[src/rtl/probe_mux_pkg.sv]
// rtl/probe_mux_pkg.sv - shared state type and width helpers for probe_mux_scope
package probe_mux_pkg;

  function automatic int idx_w(input int n);
    return (n > 1) ? $clog2(n) : 1;
  endfunction

  typedef enum logic [1:0] {
    IDLE   = 2'd0,
    BLANK  = 2'd1,
    LIVE   = 2'd2,
    FROZEN = 2'd3
  } probe_state_e;

  localparam int DEF_NUM_GROUPS = 4;
  localparam int DEF_PROBE_W    = 8;
  localparam int SEL_W          = idx_w(DEF_NUM_GROUPS);
  localparam int TRIG_W         = idx_w(DEF_PROBE_W);

endpackage

[src/rtl/probe_sync.sv]
// rtl/probe_sync.sv - multi-stage synchroniser, one chain per bit, async reset to 0
module probe_sync #(
  parameter int WIDTH  = 8,
  parameter int STAGES = 2
) (
  input  logic             clk,
  input  logic             rst_n,
  input  logic [WIDTH-1:0] din_i,
  output logic [WIDTH-1:0] dout_o
);

  logic [STAGES-1:0][WIDTH-1:0] sync_q;
  logic [STAGES-1:0][WIDTH-1:0] sync_d;

  always_comb begin
    sync_d    = sync_q;
    sync_d[0] = din_i;
    for (int s = 1; s < STAGES; s++) begin
      sync_d[s] = sync_q[s-1];
    end
  end

  always_ff @(posedge clk or negedge rst_n) begin
    if (!rst_n) begin
      sync_q <= '0;
    end else begin
      sync_q <= sync_d;
    end
  end

  assign dout_o = sync_q[STAGES-1];

endmodule

[src/rtl/probe_mux_scope.sv]
// rtl/probe_mux_scope.sv - debug probe mux for a PMOD header with blanking, freeze and edge counter
// Optional pulse stretcher on header bits: define PROBE_STRETCH_EN.
module probe_mux_scope
  import probe_mux_pkg::*;
#(
  parameter int NUM_GROUPS     = 4,
  parameter int PROBE_W        = 8,
  parameter int SYNC_STAGES    = 2,
  parameter int BLANK_CYCLES   = 4,
  parameter int CNT_W          = 16,
  parameter int STRETCH_CYCLES = 8
) (
  input  logic                             clk,
  input  logic                             rst_n,
  input  logic [NUM_GROUPS*PROBE_W-1:0]    probes_i,
  input  logic [idx_w(NUM_GROUPS)-1:0]     sel_i,
  input  logic                             enable_i,
  input  logic                             freeze_i,
  input  logic [idx_w(PROBE_W)-1:0]        trig_bit_i,
  input  logic                             cnt_clr_i,
  output logic [PROBE_W-1:0]               pmod_o,
  output logic [idx_w(NUM_GROUPS)-1:0]     sel_active_o,
  output logic                             blanking_o,
  output logic [CNT_W-1:0]                 edge_cnt_o,
  output logic                             edge_cnt_ovf_o
);

  localparam int GSEL_W  = idx_w(NUM_GROUPS);
  localparam int GTRIG_W = idx_w(PROBE_W);
  localparam int BLANK_W = idx_w(BLANK_CYCLES);
  localparam logic [BLANK_W-1:0] BLANK_RELOAD = BLANK_W'(BLANK_CYCLES - 1);
  localparam logic [CNT_W-1:0]   CNT_MAX      = '1;

  if (NUM_GROUPS < 2)     begin : g_chk_groups  $error("NUM_GROUPS must be >= 2");     end
  if (SYNC_STAGES < 2)    begin : g_chk_sync    $error("SYNC_STAGES must be >= 2");    end
  if (BLANK_CYCLES < 1)   begin : g_chk_blank   $error("BLANK_CYCLES must be >= 1");   end
  if (STRETCH_CYCLES < 1) begin : g_chk_stretch $error("STRETCH_CYCLES must be >= 1"); end

  probe_state_e              state_q, state_d;
  logic [GSEL_W-1:0]         sel_q, sel_d;
  logic [BLANK_W-1:0]        blank_cnt_q, blank_cnt_d;
  logic [PROBE_W-1:0]        pmod_q, pmod_d;
  logic [CNT_W-1:0]          cnt_q, cnt_d;
  logic                      ovf_q, ovf_d;
  logic                      trig_prev_q, trig_prev_d;

  logic [NUM_GROUPS*PROBE_W-1:0] synced;
  logic [PROBE_W-1:0]            group_live;
  logic [PROBE_W-1:0]            header_bits;
  logic                          trig_now;
  logic                          edge_det;

  probe_sync #(
    .WIDTH  (NUM_GROUPS*PROBE_W),
    .STAGES (SYNC_STAGES)
  ) u_sync (
    .clk    (clk),
    .rst_n  (rst_n),
    .din_i  (probes_i),
    .dout_o (synced)
  );

  // Unused select codes (non power-of-two group counts) leave the group at zero.
  always_comb begin
    group_live = '0;
    for (int g = 0; g < NUM_GROUPS; g++) begin
      if (sel_q == GSEL_W'(g)) begin
        group_live = synced[g*PROBE_W +: PROBE_W];
      end
    end
  end

  always_comb begin
    trig_now = 1'b0;
    for (int b = 0; b < PROBE_W; b++) begin
      if (trig_bit_i == GTRIG_W'(b)) begin
        trig_now = group_live[b];
      end
    end
  end

`ifdef PROBE_STRETCH_EN
  localparam int STR_W = idx_w(STRETCH_CYCLES);
  localparam logic [STR_W-1:0] STR_RELOAD = STR_W'(STRETCH_CYCLES - 1);

  logic [PROBE_W-1:0][STR_W-1:0] str_cnt_q, str_cnt_d;
  logic [PROBE_W-1:0]            str_prev_q, str_prev_d;

  always_comb begin
    str_cnt_d   = str_cnt_q;
    str_prev_d  = group_live;
    header_bits = group_live;
    for (int b = 0; b < PROBE_W; b++) begin
      header_bits[b] = group_live[b] | (str_cnt_q[b] != '0);
      if (state_q != LIVE) begin
        str_cnt_d[b] = '0;
      end else if (group_live[b] && !str_prev_q[b]) begin
        str_cnt_d[b] = STR_RELOAD;
      end else if (str_cnt_q[b] != '0) begin
        str_cnt_d[b] = str_cnt_q[b] - 1'b1;
      end
    end
  end

  always_ff @(posedge clk or negedge rst_n) begin
    if (!rst_n) begin
      str_cnt_q  <= '0;
      str_prev_q <= '0;
    end else begin
      str_cnt_q  <= str_cnt_d;
      str_prev_q <= str_prev_d;
    end
  end
`else
  assign header_bits = group_live;
`endif

  // Header register follows the next state so the first live value appears as BLANK ends.
  always_comb begin
    state_d     = state_q;
    sel_d       = sel_q;
    blank_cnt_d = blank_cnt_q;
    if (!enable_i) begin
      state_d = IDLE;
    end else begin
      unique case (state_q)
        IDLE: begin
          state_d     = BLANK;
          sel_d       = sel_i;
          blank_cnt_d = BLANK_RELOAD;
        end
        BLANK: begin
          if (sel_i != sel_q) begin
            sel_d       = sel_i;
            blank_cnt_d = BLANK_RELOAD;
          end else if (blank_cnt_q == '0) begin
            state_d = LIVE;
          end else begin
            blank_cnt_d = blank_cnt_q - 1'b1;
          end
        end
        LIVE: begin
          if (sel_i != sel_q) begin
            state_d     = BLANK;
            sel_d       = sel_i;
            blank_cnt_d = BLANK_RELOAD;
          end else if (freeze_i) begin
            state_d = FROZEN;
          end
        end
        FROZEN: begin
          if (!freeze_i) begin
            if (sel_i != sel_q) begin
              state_d     = BLANK;
              sel_d       = sel_i;
              blank_cnt_d = BLANK_RELOAD;
            end else begin
              state_d = LIVE;
            end
          end
        end
        default: state_d = IDLE;
      endcase
    end

    unique case (state_d)
      LIVE:    pmod_d = header_bits;
      FROZEN:  pmod_d = pmod_q;
      default: pmod_d = '0;
    endcase
  end

  // The previous trigger sample tracks in every state so entering LIVE never fakes an edge.
  always_comb begin
    edge_det    = trig_now & ~trig_prev_q;
    trig_prev_d = trig_now;
    cnt_d       = cnt_q;
    ovf_d       = ovf_q;
    if (cnt_clr_i) begin
      cnt_d = '0;
      ovf_d = 1'b0;
    end else if ((state_q == LIVE) && edge_det) begin
      if (cnt_q != CNT_MAX) begin
        cnt_d = cnt_q + 1'b1;
      end
      if (cnt_d == CNT_MAX) begin
        ovf_d = 1'b1;
      end
    end
  end

  always_ff @(posedge clk or negedge rst_n) begin
    if (!rst_n) begin
      state_q     <= IDLE;
      sel_q       <= '0;
      blank_cnt_q <= '0;
      pmod_q      <= '0;
      cnt_q       <= '0;
      ovf_q       <= 1'b0;
      trig_prev_q <= 1'b0;
    end else begin
      state_q     <= state_d;
      sel_q       <= sel_d;
      blank_cnt_q <= blank_cnt_d;
      pmod_q      <= pmod_d;
      cnt_q       <= cnt_d;
      ovf_q       <= ovf_d;
      trig_prev_q <= trig_prev_d;
    end
  end

  assign pmod_o         = pmod_q;
  assign sel_active_o   = sel_q;
  assign blanking_o     = (state_q == BLANK);
  assign edge_cnt_o     = cnt_q;
  assign edge_cnt_ovf_o = ovf_q;

endmodule

[config.mk]
export PLATFORM = asap7
export DESIGN_NAME = probe_mux_scope
export DESIGN_NICKNAME = d
export VERILOG_FILES = /design/src/rtl/probe_mux_pkg.sv /design/src/rtl/probe_sync.sv /design/src/rtl/probe_mux_scope.sv
export SDC_FILE = /design/constraint.sdc
export NUM_CORES = 1
export LEC_CHECK = 0
export ABC_AREA = 1
export BUFFER_PORTS_ARGS = -buffer_cell BUFx2_ASAP7_75t_R
export CORE_UTILIZATION = 45
export CORNER = BC
export CTS_BUF_LIST = BUFx8_ASAP7_75t_R
export CTS_CLUSTER_SIZE = 12
export DETAILED_ROUTE_END_ITERATION = 10
export PLACE_DENSITY = 0.67
export SLEW_MARGIN = 20
export SYNTH_ARGS = -nofsm -noshare
export SYNTH_HDL_FRONTEND = slang
export SYNTH_SLANG_ARGS = --single-unit
[constraint.sdc]
# times in ps, capacitances in fF
create_clock -name clk -period 555 [get_ports clk]
set_input_delay 27.75 -clock clk [delete_from_list [all_inputs] [get_ports clk]]
set_output_delay 27.75 -clock clk [all_outputs]
set_load 10 [all_outputs]
==> results of run 1 <==
cells in the final DEF (no fill, tap or decap), drive strengths merged:
cell type / instances
BUF: 146
INV: 110
DFFASRHQN: 96
TIEHI: 96
NOR2: 42
NAND2: 41
AOI21: 29
OAI21: 25
NAND3: 15
AND2: 14
OAI22: 9
AO21: 8
XOR2: 7
OA21: 5
AND3: 3
AOI22: 3
NOR3: 3
XNOR2: 2
OR3: 1
OR4: 1
OR2: 1
power groups by stage:
stage / Combinational [mW] / Clock, mW / Sequential [mW]
after floorplan: 0.0700 / 0 / 0.209
after global placement: 0.0789 / 0 / 0.214
after detailed placement: 0.0794 / 0 / 0.214
after CTS: 0.0894 / 0.172 / 0.210
after global routing: 0.0946 / 0.180 / 0.210
final: 0.0896 / 0.170 / 0.210
sequential cells by signal (all words and copies together) (netlist names):
register	cells
u_sync.dout_o	32
edge_cnt_ovf_o	1
u_sync.sync_d	32
pmod_o	8
trig_prev_q	1
sel_active_o	2
edge_cnt_o	16
blank_cnt_q	2
state_q	2
worst max-delay path: stages, from the launching register on:
cell	delay (ps)
DFFASRHQNx1	90
NOR2x2	47
INVx1	21
OA21x2	19
NAND2x1	10
AOI21x1	11
NOR2x1	11
NOR2x1	13
AOI21x1	27
BUFx10	32
INVx4	11
NAND2x2	19
OAI21x1	13
logic make-up (layout without fill, tap and decap cells):
group	after synthesis	count (layout)	synth area share
AOI/OAI and AO/OA	79	79	0.142
xor gates and xnor gates	9	9	0.0221
buffers and inverters	111	256	0.0897
DFF	96	96	0.557
other	1	96	0.000669
and+or+nand+nor	121	121	0.189
per-stage QoR:
| step | util | std cells | cell area (um^2) | setup slack (ps) |
|---|---|---|---|---|
| 5_1_grt | 0.584 | 745 | 83.2 | 188 |
| 3_5_place_dp | 0.536 | 663 | 76.3 | 207 |
| 6_report | 0.584 | 745 | 83.2 | 203 |
| 3_3_place_gp | 0.534 | 662 | 76.1 | 195 |
| 4_1_cts | 0.583 | 744 | 83.1 | 205 |
| 2_1_floorplan | - | 512 | 69.5 | 301 |
layout make-up:
| cell class | count | area, um^2 |
|---|---|---|
| Fill cell | 752 | 59.3 |
| Sequential cell | 96 | 36.4 |
| Multi-Input combinational cell | 209 | 23.1 |
| Timing Repair Buffer | 137 | 10.1 |
| Inverter | 103 | 4.74 |
| Tie cell | 96 | 4.20 |
| Tap cell | 88 | 2.57 |
| Clock buffer | 9 | 1.57 |
| Clock inverter | 7 | 0.481 |
per-layer routing:
| layer | routed length [um] | share of wire | vias up | global-route usage |
|---|---|---|---|---|
| M7 | 0 | 0 | - | 0 |
| M6 | 0 | 0 | 0 | 0 |
| M5 | 50 | 0.046 | 0 | 0.0287 |
| M4 | 89 | 0.081 | 53 | 0.0273 |
| M3 | 555 | 0.51 | 149 | 0.147 |
| M2 | 401 | 0.37 | 2216 | 0.153 |
| M1 | - | - | 1631 | - |
final timing paths:
check	startpoint	endpoint	slack (ps)	cells past startpoint
setup / recovery	sel_active_o[1]	edge_cnt_o[10]	203	12
hold / removal	sel_i[1]	sel_active_o[1]	2	2
setup reg to reg	sel_active_o[1]	edge_cnt_o[10]	203	12
hold reg to reg	u_sync.sync_d[60]	u_sync.dout_o[28]	29	1
max in group asynchronous	rst_n	edge_cnt_o[7]	440	3
min in group asynchronous	rst_n	blank_cnt_q[1]	6	2
==> metrics.md, run 1 <==
| Metric | Value |
|---|---|
| Clk_skew | 2.58 ps |
| # rows | 44 |
| Share of post-route cells with drive strength above 1 | 0.289 |
| Max Root-Sink Buffers | 2 |
| Clk Latency, worst-skew pair | 42 ps |
| CTS tree | done |
| Top_reg_cell synth | DFFASRHQNx1 |
| Worst hold path type | in -> reg |
| Least-Margin Pin Slew | 180 ps |
| First-pass GRT wire length | 1.81 mm |
| Top post-synthesis cells by count | 97 x INVx1, 96 x DFFASRHQNx1, 40 x NOR2x1 |
| Synth top area share | 0.557 |
| # setup viols final | 0 |
| Final min period | 352 ps |
| Layout area overhead | 27.2% |
| Iteration-0 DRC count of the detailed router | 73 |
| Max cap viols | 0 |
| Worst-path clk slew | 13 ps |
| Overall Power | 0.469 mW |
| Yosys reg bits | 96 |
| Post-CTS Setup Inserts | 0 |
| Post-route ant nets | 0 |
| Sequential share of power | 0.447 |
| Worst-path fanout max | 12 |
| Grt total ovfl | 0 |
| Top cells by area, synth | DFFASRHQNx1 56%, INVx1 6.5%, NOR2x1 5.4%, NAND2x1 5.2%, AOI21x1 5.2% |
| Clock root cell | BUFx8 |
| Vias per cell | 5.43 |
| RSZ-0062 raised after global routing | false |
| Inserted Clock Buffers | 9 |
| Post-DP HPWL | 828 um |
| PD cells | 5640 nW/um^2 |
| Cts hold-fix bufs | 65 |
| Library cells used by synthesis | 30 |
| Wire length per cell | 1.47 um |
| Starting density of the core | 0.459 |
| Nets | 694 |
| P_leak | 36.3 nW |
| NetSw | 0.154 mW |
| Worst slew margin | 0.438 |
| GR Util All Layers | 0.0723 |
| Critical Path End Type | flip-flop |
| Hold WS | 2.18 ps |
| I/O Buffers | 69 |
| Largest net degree at the start of global routing | 73 |
| Vias in the first global route | 4017 |
| Fin crit share | 0.634 |
| Routed Wire Length | 1.10 mm |
| Synth Cell Area | 65.4 um^2 |
| Die Span X | 14.1 um |
| Peak Freq | 2.84 GHz |
| Gate power share | 0.191 |
| Total die area | 197 um^2 |
| Post-cts resize count | 0 |
| Worst EP arrival | 379 ps |
| Critical path required time | 582 ps |
| Clock Sinks | 96 |
| Clk pwr share | 0.362 |
| Vias | 4049 |
| Depth of the CTS H-tree | 3 |
| Max-slew violations | 0 |
| Status | complete, no violations |
| Final number of hold-violating endpoints | 0 |
| IO Pins | 70 |
| Gate Count Post-Synth | 417 |
| Worst vdd rail ir drop | 0.00178 V |
| Setup_tns | 0 ps |
| ANT cells | 0 |
| Asr flop ratio synth | 1.00 |
| WS Path Type | reg -> reg |
| P_int | 0.315 mW |
| Startpoint Class | flip-flop |
| Yosys top cell by area | DFFASRHQNx1 |
| Core area | 142 um^2 |
| Yosys Warn Count | 1 |
| Syn avg cell area | 0.157 um^2 |
| First-pass iteration count of the detailed router | 3 |
| # DRC | 0 |
| Sequential share of the synthesized area | 0.557 |
| GPL Wtd Cong | 0.524 |
| Chip height | 14.1 um |
| Most frequent cell after synthesis | INVx1 |
| Switching Share | 0.329 |
(Power assumes the default switching activity.)
==> run 2: changes to the inputs <==
--- a/config.mk
+++ b/config.mk
@@ -12,7 +12,7 @@
 export CTS_BUF_LIST = BUFx8_ASAP7_75t_R
 export CTS_CLUSTER_SIZE = 12
 export DETAILED_ROUTE_END_ITERATION = 10
-export PLACE_DENSITY = 0.67
+export PLACE_DENSITY = 0.69
 export SLEW_MARGIN = 20
 export SYNTH_ARGS = -nofsm -noshare
 export SYNTH_HDL_FRONTEND = slang
==> constraint.sdc (replaced) <==
# times in ps, capacitances in fF
create_clock -name clk -period 282 [get_ports clk]
set_input_delay 14.1 -clock clk [delete_from_list [all_inputs] [get_ports clk]]
set_output_delay 14.1 -clock clk [all_outputs]
set_load 10 [all_outputs]
==> run 2 against run 1 <==
Against the previous run:
- the flow now finishes with violations (hold timing)
- power grew 110%
- utilization grew 2.3 points
- maximum frequency grew 33%
- sequential share of layout area shrank 1.7 points
- non-clock buffer count grew 42
- sequential power grew 93%
- worst hold slack lost 16 ps
- clock-buffer cell count grew 1
- clock skew grew 0.58 ps
- critical endpoint is now edge_cnt_o[3]
==> metrics.md, run 2 (same netlist as run 1, synthesis figures left out) <==
| Metric | Value |
|---|---|
| Largest net degree at the start of global routing | 97 (+33%) |
| Least-Margin Pin Slew | 263 ps (+83.1 ps) |
| Most frequent cells in the layout | 172 x BUFx2, 97 x INVx1, 96 x DFFASRHQNx1, 96 x TIEHIx1, 40 x NOR2x1 |
| Overall Power | 0.966 mW (+110%) |
| Vias | 4377 (+8.1%) |
| GR Util M2 | 0.162 (+0.00934) |
| Sequential share of power | 0.420 (-0.027) |
| Final instance count without filler cells | 787 (+5.6%) |
| Failing checks | hold timing |
| Post-CTS Setup Inserts | 0 (unchanged) |
| Worst vdd rail ir drop | 0.00501 V (+180%) |
| # DRC | 0 (unchanged) |
| GR Util All Layers | 0.0791 (+0.00680) |
| Gate power share | 0.206 (+0.015) |
| Critical path required time | 318 ps (-264 ps) |
| Final number of hold-violating endpoints | 6 (+6) |
| Routed wl M3 | 648 um (+17%) |
| Crit-path cells | BUFx3 -> INVx8 -> NOR2x2 -> AOI22x1 -> NAND2x1 -> AOI21x1 -> NOR2x1 -> NOR2x1 -> AOI21x1 -> BUFx3 -> OAI21x1 -> OAI21x1 |
| Vias per cell | 5.56 (+2.3%) |
| ANT cells | 0 (unchanged) |
| P_int | 0.648 mW (+110%) |
| Iteration-0 DRC count of the detailed router | 132 (+81%) |
| Chip height | 14.1 um (unchanged) |
| Crit path largest cell delay | 52 ps (-38 ps) |
| IO Pins | 70 (unchanged) |
| Startpoint Class | flip-flop |
| Vias in the first global route | 4425 (+10%) |
| Clock root cell | BUFx8 |
| Starting density of the core | 0.459 (unchanged) |
| M3 Track Usage GR | 0.172 (+0.0247) |
| M4 routed WL | 96 um (+7.9%) |
| P_leak | 38.4 nW (+5.9%) |
| Hold WS | -13.4 ps (-15.6 ps) |
| Routed Wire Length | 1.20 mm (+9.9%) |
| Worst slew margin | 0.178 (-0.260) |
| Peak Freq | 3.77 GHz (+33%) |
| Clk pwr share | 0.374 (+0.012) |
| # rows | 44 (unchanged) |
| Clk_skew | 3.16 ps (+0.579 ps) |
| Switching Share | 0.329 (+0.000825) |
| Nets | 736 (+6.1%) |
| Core area | 142 um^2 (unchanged) |
| First-pass GRT wire length | 1.99 mm (+9.7%) |
| Grt total ovfl | 0 (unchanged) |
| WS Path Type | reg -> reg |
| PD cells | 11200 nW/um^2 (+98%) |
| Wire length per cell | 1.53 um (+4.0%) |
| Depth of the CTS H-tree | 3 (unchanged) |
| I/O Buffers | 69 (unchanged) |
| Worst EP arrival | 301 ps (-78 ps) |
| NetSw | 0.318 mW (+110%) |
| # setup viols final | 0 (unchanged) |
| Busiest layer in global routing | M3 |
| Clk Latency, worst-skew pair | 43 ps (about the same) |
| Max-slew violations | 0 (unchanged) |
| Cells after DPL | 668 (+0.75%) |
| Total die area | 197 um^2 (unchanged) |
| Worst hold path type | in -> async |
| Commonest non-fill, non-tap cell in the layout | BUFx2 |
| Status | finished with violations |
| Crit-path leading delay family | compound AO/OA/AOI/OAI gates |
| Post-route ant nets | 0 (unchanged) |
| RSZ-0062 raised after global routing | false |
| Critical Path End Type | flip-flop |
| GPL Wtd Cong | 0.528 (+0.67%) |
| M2 WL | 422 um (+5.2%) |
| Inserted Clock Buffers | 9 (unchanged) |
| Share of post-route cells with drive strength above 1 | 0.335 (+0.0456) |
| CTS tree | done |
| Max Root-Sink Buffers | 2 (unchanged) |
| Worst-path fanout max | 12 (unchanged) |
| Slowest CP cell | DFFASRHQNx1 |
| Setup_tns | 0 ps (unchanged) |
| First-pass iteration count of the detailed router | 3 (unchanged) |
| GR M4 Demand/Resource | 0.0304 (+0.00304) |
| Layout area overhead | 32.2% |
| Clock Sinks | 96 (unchanged) |
| Fin crit share | 0.939 (+0.306) |
| Max cap viols | 0 (unchanged) |
| Post-DP HPWL | 832 um (+0.42%) |
| Final min period | 265 ps (-86.7 ps) |
| Die Span X | 14.1 um (unchanged) |
| WP buf/inv | 3 (unchanged) |
| Worst-path clk slew | 14 ps (about the same) |
-- run 2: cell types whose count changed in the layout (fill, tap and decap cells not counted) --
| cell | change |
|---|---|
| BUFx8 | +1 |
| BUFx10 | -1 |
| INVx3 | +1 |
| BUFx3 | +5 |
| BUFx2 | +37 |
| BUFx6f | +1 |
| INVx1 | -2 |
| INVx2 | -1 |
| INVx5 | +1 |
-- run 2: metrics by stage --
step                      hold WS [ps]  setup slack, ps   util  instance area (um^2)
after floorplan                  -2.80             28.4      -                  69.5
after global placement            15.1             27.0  0.538                  76.7
after detailed placement          15.2             20.8  0.538                  76.7
after CTS                       0.0362             18.3  0.606                  86.4
after global routing            0.0703             1.42  0.607                  86.4
final                            -13.4             17.1  0.607                  86.4
-- run 2: layer usage --
layer,part of all wire,vias up
M1,-,1715
M2,0.35,2429
M3,0.54,188
M4,0.080,45
M5,0.030,0
M6,0,0
M7,0,-
-- run 2: timing repair --
action / 4_1_cts / 5_1_grt
setup endpoints to repair: 0 / 0
hold endpoints to repair: 43 / 1
gates resized for setup: 0 / 0
hold buffers: 102 / 1
-- run 2: final timing paths --
check	from	end	slack, ps	cells past startpoint
worst min register to register	u_sync.sync_d[56]	u_sync.dout_o[24]	29	1
worst max-delay path	sel_active_o[1]	edge_cnt_o[3]	17	12
worst max register to register	sel_active_o[1]	edge_cnt_o[3]	17	12
max in group asynchronous	rst_n	u_sync.dout_o[12]	207	3
min in group clk	enable_i	state_q[1]	0.1	3
worst min-delay path	rst_n	blank_cnt_q[1]	-13	3
-- run 2: area by class of cell --
cell class / count / area [um^2]
tap: 88 / 2.57
clock buffer: 10 / 1.75
inverter: 103 / 4.74
fill: 693 / 56.0
clock inverter: 6 / 0.510
timing repair buffer: 179 / 13.2
multi-input combinational: 209 / 23.1
sequential: 96 / 36.4
tie: 96 / 4.20
-- run 2: power groups by stage --
stage               Combinational, mW  Clock (mW)  Sequential (mW)
floorplan                       0.138           0            0.411
global placement                0.166           0            0.413
detailed placement              0.167           0            0.413
CTS                             0.198       0.365            0.405
global route                    0.210       0.379            0.405
finish                          0.199       0.362            0.405
-- run 2: worst min-delay path: cells and delay by family --
family | cells | cell delay, ps
buffers and inverters | 3 | 41
